[src/rtl/fetch_ctrl.sv]
// Instruction fetch sequencer: issues one I-cache request at a time, buffers
// returned instructions with their PCs for decode, and drops stale responses on redirect.
//
// state      | meaning
// S_RUN      | no request outstanding; may issue when buffer has room
// S_WAIT     | one request accepted, response pending
// S_DISCARD  | one request outstanding whose response will be dropped
module fetch_ctrl #(
  parameter int              ADDR     = 32,
  parameter int              INST     = 32,
  parameter int              DEPTH    = 4,
  parameter logic [ADDR-1:0] RESET_PC = '0
) (
  input  logic            clk,
  input  logic            reset,
  output logic            ic_req_valid,
  output logic [ADDR-1:0] ic_req_addr,
  input  logic            ic_req_ready,
  input  logic            ic_resp_valid,
  input  logic [INST-1:0] ic_resp_inst,
  input  logic            redirect_valid,
  input  logic [ADDR-1:0] redirect_addr,
  output logic            inst_valid,
  output logic [ADDR-1:0] inst_pc,
  output logic [INST-1:0] inst,
  input  logic            inst_ready
);

  localparam int              PW    = $clog2(DEPTH);
  localparam int              CW    = PW + 1;
  localparam logic [CW-1:0]   FULL  = CW'(DEPTH);
  localparam logic [ADDR-1:0] STEP  = ADDR'(INST / 8);

  typedef enum logic [1:0] {S_RUN, S_WAIT, S_DISCARD} state_t;

  state_t          state;
  logic [ADDR-1:0] pc;
  logic [ADDR-1:0] req_pc;
  logic [ADDR-1:0] pc_mem   [DEPTH];
  logic [INST-1:0] inst_mem [DEPTH];
  logic [PW-1:0]   wr_ptr;
  logic [PW-1:0]   rd_ptr;
  logic [CW-1:0]   count;
  logic            accept;
  logic            push;
  logic            pop;

  // Requests only leave from S_RUN, so count already covers the reserved slot.
  assign ic_req_valid = (state == S_RUN) && (count < FULL) && !redirect_valid && !reset;
  assign ic_req_addr  = pc;
  assign inst_valid   = (count != '0) && !redirect_valid && !reset;
  assign inst_pc      = pc_mem[rd_ptr];
  assign inst         = inst_mem[rd_ptr];

  assign accept = ic_req_valid && ic_req_ready;
  assign push   = (state == S_WAIT) && ic_resp_valid && !redirect_valid && !reset;
  assign pop    = inst_valid && inst_ready;

  always_ff @(posedge clk) begin
    if (push) begin
      pc_mem[wr_ptr]   <= req_pc;
      inst_mem[wr_ptr] <= ic_resp_inst;
    end
  end

  always_ff @(posedge clk) begin
    if (reset) begin
      state  <= S_RUN;
      pc     <= RESET_PC;
      req_pc <= RESET_PC;
      wr_ptr <= '0;
      rd_ptr <= '0;
      count  <= '0;
    end else if (redirect_valid) begin
      pc     <= redirect_addr;
      wr_ptr <= '0;
      rd_ptr <= '0;
      count  <= '0;
      unique case (state)
        S_WAIT, S_DISCARD: state <= ic_resp_valid ? S_RUN : S_DISCARD;
        default:           state <= S_RUN;
      endcase
    end else begin
      unique case (state)
        S_RUN: begin
          if (accept) begin
            pc     <= pc + STEP;
            req_pc <= pc;
            state  <= S_WAIT;
          end
        end
        S_WAIT, S_DISCARD: begin
          if (ic_resp_valid) state <= S_RUN;
        end
        default: state <= S_RUN;
      endcase
      if (push) wr_ptr <= wr_ptr + PW'(1);
      if (pop)  rd_ptr <= rd_ptr + PW'(1);
      unique case ({push, pop})
        2'b10:   count <= count + CW'(1);
        2'b01:   count <= count - CW'(1);
        default: count <= count;
      endcase
    end
  end

endmodule

[config.mk]
export PLATFORM = asap7
export DESIGN_NAME = fetch_ctrl
export DESIGN_NICKNAME = d
export VERILOG_FILES = /design/src/rtl/fetch_ctrl.sv
export SDC_FILE = /design/constraint.sdc
export NUM_CORES = 1
export LEC_CHECK = 0
export BUFFER_PORTS_ARGS = -buffer_cell BUFx2_ASAP7_75t_R
export CORE_ASPECT_RATIO = 1.5
export CORE_MARGIN = 1
export CORE_UTILIZATION = 61
export CORNER = TC
export CTS_BUF_LIST = BUFx8_ASAP7_75t_R
export CTS_CLUSTER_SIZE = 20
export DETAILED_ROUTE_END_ITERATION = 10
export PLACE_DENSITY = 0.92
export SLEW_MARGIN = 10
export SYNTH_ARGS = -nofsm -noshare
export SYNTH_HDL_FRONTEND = slang
export SYNTH_SLANG_ARGS = --single-unit
[constraint.sdc]
# times in ps, capacitances in fF
create_clock -name clk -period 390 [get_ports clk]
set_input_delay 0 -clock clk [delete_from_list [all_inputs] [get_ports clk]]
set_output_delay 0 -clock clk [all_outputs]
set_load 5 [all_outputs]
==> results <==
- The number of hold violations in the final report is 0.
- The count of instances resized after the clock tree is built is 0.
- After routing, the total negative slack on setup checks comes to 0 ps.
- The I/O pin count is 168.
- The count of nets left with antenna violations once routing finished came out at 0.
- The first-pass GRT wire length is 7.86 mm.
- The clock arrives with 5.72 ps of skew.
- The average wire per standard cell is 2.11 µm.
- The filler cell count in the final layout is 1477.
- The flow ran to the end, and the final reports show no timing, DRC or antenna violations.
- The signed area change from the synthesized netlist to the final layout is 17.1%.
- From left edge to right edge, the die measures 17.7 µm.
- The residual overflow from global routing is 0.
- The max-cap check violation count is 0.
- The core area is 362 µm².
- The worst register-to-register path ends at ic_req_addr[28]$_SDFFE_PP0P_.
- Setup repair after global routing left no endpoint under its margin.
- The fraction of layout cells with a size suffix above 1 is 0.420.
- The most frequent standard cell in the layout excluding fill and tap cells is BUFx2.
- The vias after detailed routing is 17200.
- The synthesized design spends more area on one cell type than any other, namely DFFHQNx1.
- Measured against its own limit, the worst slew margin works out to 0.307.
- The critical path arrival is 381 ps.
- For this run, the number of Yosys warnings is 1.
- The antenna cell count is 0.
- The clock slew at the register clock pins of the worst setup and hold paths is 17 ps.
- The level count of the clock H-tree is 2.
- The most common flop cell mapped by yosys is DFFHQNx1.
- After detailed placement, the total cell area comes to 234 µm².
- In the post-synthesis netlist, the biggest area contributors are DFFHQNx1, AO21x1, NAND2x1, AND2x2, NOR2x1.
- Detailed placement finished with a half-perimeter wire length of 2.85 mm.
- The final cell area excluding filler cells is 263 µm².
- The worst hold margin is 5.62 ps.
- After detailed routing, the number of remaining DRC violations is 0.
- For this design, the sink count on the clock tree is 331.
- For this configuration, the core starts out at a cell density of 0.620.
- In this run, synthesis produced a sequential element count of 331.
- The number of cells traversed by the worst register-to-register path is 8.
- Power spread over the standard cell area amounts to 8450 nW/µm².
- Entering global routing, the biggest net connects 65 pins.
- The sequential cell area fraction in the yosys report is 0.430.
- The worst register-to-register path begins at count[2]$_SDFFE_PP0P_.
- In the layout the commonest cells are BUFx2, DFFHQNx1, AO21x1.
- The detailed-router iteration count before antenna repair is 4.
- Buffers inserted during clock tree synthesis total 37.
- The worst-case IR drop observed on VDD is 4.21 mV.
- The critical path endpoint is inst[29].
- Of the available clock period, the critical path in the final layout requires 0.978.
- TritonCTS built the clock tree.
- The number of cells produced by synthesis is 1761.
- The clock period could shrink to 381 ps.
- The die is 25.5 µm tall.
- The global routing usage summed across all routing layers is 0.132.
- The register-to-register setup slack is 52 ps.
- The final layout net count is 2220.
- The max-slew violation count is 0.
- The post-synthesis async set-or-reset flop share is 0.
- The synthesized netlist occupies a cell area of 225 µm².
- The leakage dissipation is 0.271 µW.
- In this run, distinct cell masters in the synthesized netlist total 39.
- After the first detailed-routing iteration, the DRC count stood at 389.
- The slew at the pin with the worst max-slew slack is 222 ps.
- The worst hold path class is in -> reg.
- The post-synthesis net count is 1831.
- The startpoint-to-endpoint class of the critical path is reg -> out.
- In this run the core area contains 86 standard-cell rows.
- The fmax is 2620 MHz.
- Counting along the longest clock path gives a buffer depth of 3.
- The type of element capturing the critical path is an output port.
- The worst setup path is launched from a flip-flop.
- The clock latency of the later-clocked register in the worst-skew pair is 84 ps.
- Dividing the synthesized area by the synthesized cell count gives 0.128 µm².
- The routability congestion estimate is 0.567.
- Data on the critical path is required at its endpoint by 390 ps.
- The tree is rooted in a BUFx8.
- The total routed wirelength is 4.95 mm.
- The share of synthesized area in the top cell type comes to 0.430.
- The total of buffers placed on input and output ports is 167.
- The via count of the first global-routing pass is 16500.
- The largest fanout on the critical path is 60.
- The via density per instance is 7.34.
- The final core area utilization is 0.726.
- Setup violations remaining at the end of the flow were counted as 0.
- The die covers 451 µm².
-- layout make-up --
class	count	area [µm²]	share of cell area
clock buffers	45	7.87	0.0299
clock inverters	14	0.700	0.00266
inverters	178	7.80	0.0296
multi-input cells	1124	109	0.414
flip-flops and latches	331	96.6	0.367
well taps	172	5.02	0.0191
repair buffers	478	36.2	0.137
-- flip-flops by register name, summed over array words and instances (netlist names), named ones only --
name         cells
count            3
inst_mem       128
state            2
req_pc          32
rd_ptr           2
ic_req_addr     32
wr_ptr           2
pc_mem         128
-- critical path: stages (launching register included) --
cell,delay (ps)
DFFHQNx3,108
BUFx6f,55
OA211x2,56
AO21x1,24
BUFx2,29
-- timing repair --
| action | in CTS | in global routing |
|---|---|---|
| hold endpoints to repair | 175 | 1 |
| setup buffers | 0 | 0 |
| hold buffers | 283 | 1 |
-- worst min path at each step --
stage / startpoint / endpoint / slack, ps / cells past startpoint
after floorplan: redirect_addr[17] / ic_req_addr[17]$_SDFFE_PP0P_ / 6 / 2
after global placement: redirect_addr[17] / ic_req_addr[17]$_SDFFE_PP0P_ / 26 / 3
after detailed placement: redirect_addr[3] / ic_req_addr[3]$_SDFFE_PP0P_ / 25 / 3
after CTS: redirect_addr[22] / ic_req_addr[22]$_SDFFE_PP0P_ / 0.4 / 5
after global routing: redirect_addr[30] / ic_req_addr[30]$_SDFFE_PP0P_ / 2 / 5
final: redirect_addr[3] / ic_req_addr[3]$_SDFFE_PP0P_ / 6 / 7
-- metrics by stage --
step           total power, µW  setup slack [ps]  cells
2_1_floorplan             1380               106   1761
3_3_place_gp              1460              76.3   1999
3_5_place_dp              1470              73.2   1999
4_1_cts                   2220              16.5   2341
5_1_grt                   2270              2.01   2342
6_report                  2220              8.56   2342
-- cell usage after synthesis, types with 2 or more instances --
library cell and n:
DFFHQNx1 331, AO21x1 250, INVx1 178, NAND2x1 165, AND2x2 147, NOR2x1 142
OA211x2 101, OA21x2 98, AOI21x1 73, BUFx2 68, BUFx3 41, OR3x1 26
AND3x1 19, AO21x2 16, OR4x1 16, BUFx6f 10, AO32x1 9, AOI211x1 7
BUFx4f 7, AND4x1 6, OR2x2 6, AND5x1 5, AOI22x1 5, AO22x1 4
XNOR2x2 4, AO221x1 3, NOR3x1 3, OA31x2 3, OAI21x1 3, OR5x1 3
AO222x2 2, AO31x2 2, BUFx12f 2
-- kinds of logic after synthesis --
group,synth area share
AOI/OAI and AO/OA,0.266
DFF,0.430
xor gates and xnor gates,0.00357
buffers and inverters,0.0852
and+or+nand+nor,0.216
-- routing by layer --
| layer | up-vias | global-route usage | wire length, µm |
|---|---|---|---|
| M1 | 6622 | - | - |
| M2 | 9087 | 0.270 | 1560 |
| M3 | 1271 | 0.294 | 2620 |
| M4 | 203 | 0.0342 | 561 |
| M5 | 0 | 0.0400 | 211 |
| M6 | 0 | 0 | 0 |
| M7 | - | 0 | 0 |
-- report_power, final --
group / switching [µW] / internal (µW) / total [µW]
Combinational: 193 / 177 / 370
Sequential: 29.2 / 1080 / 1110
Clock: 344 / 397 / 741
Total: 566 / 1660 / 2220
No activity file was read; power rests on OpenSTA's default activity.
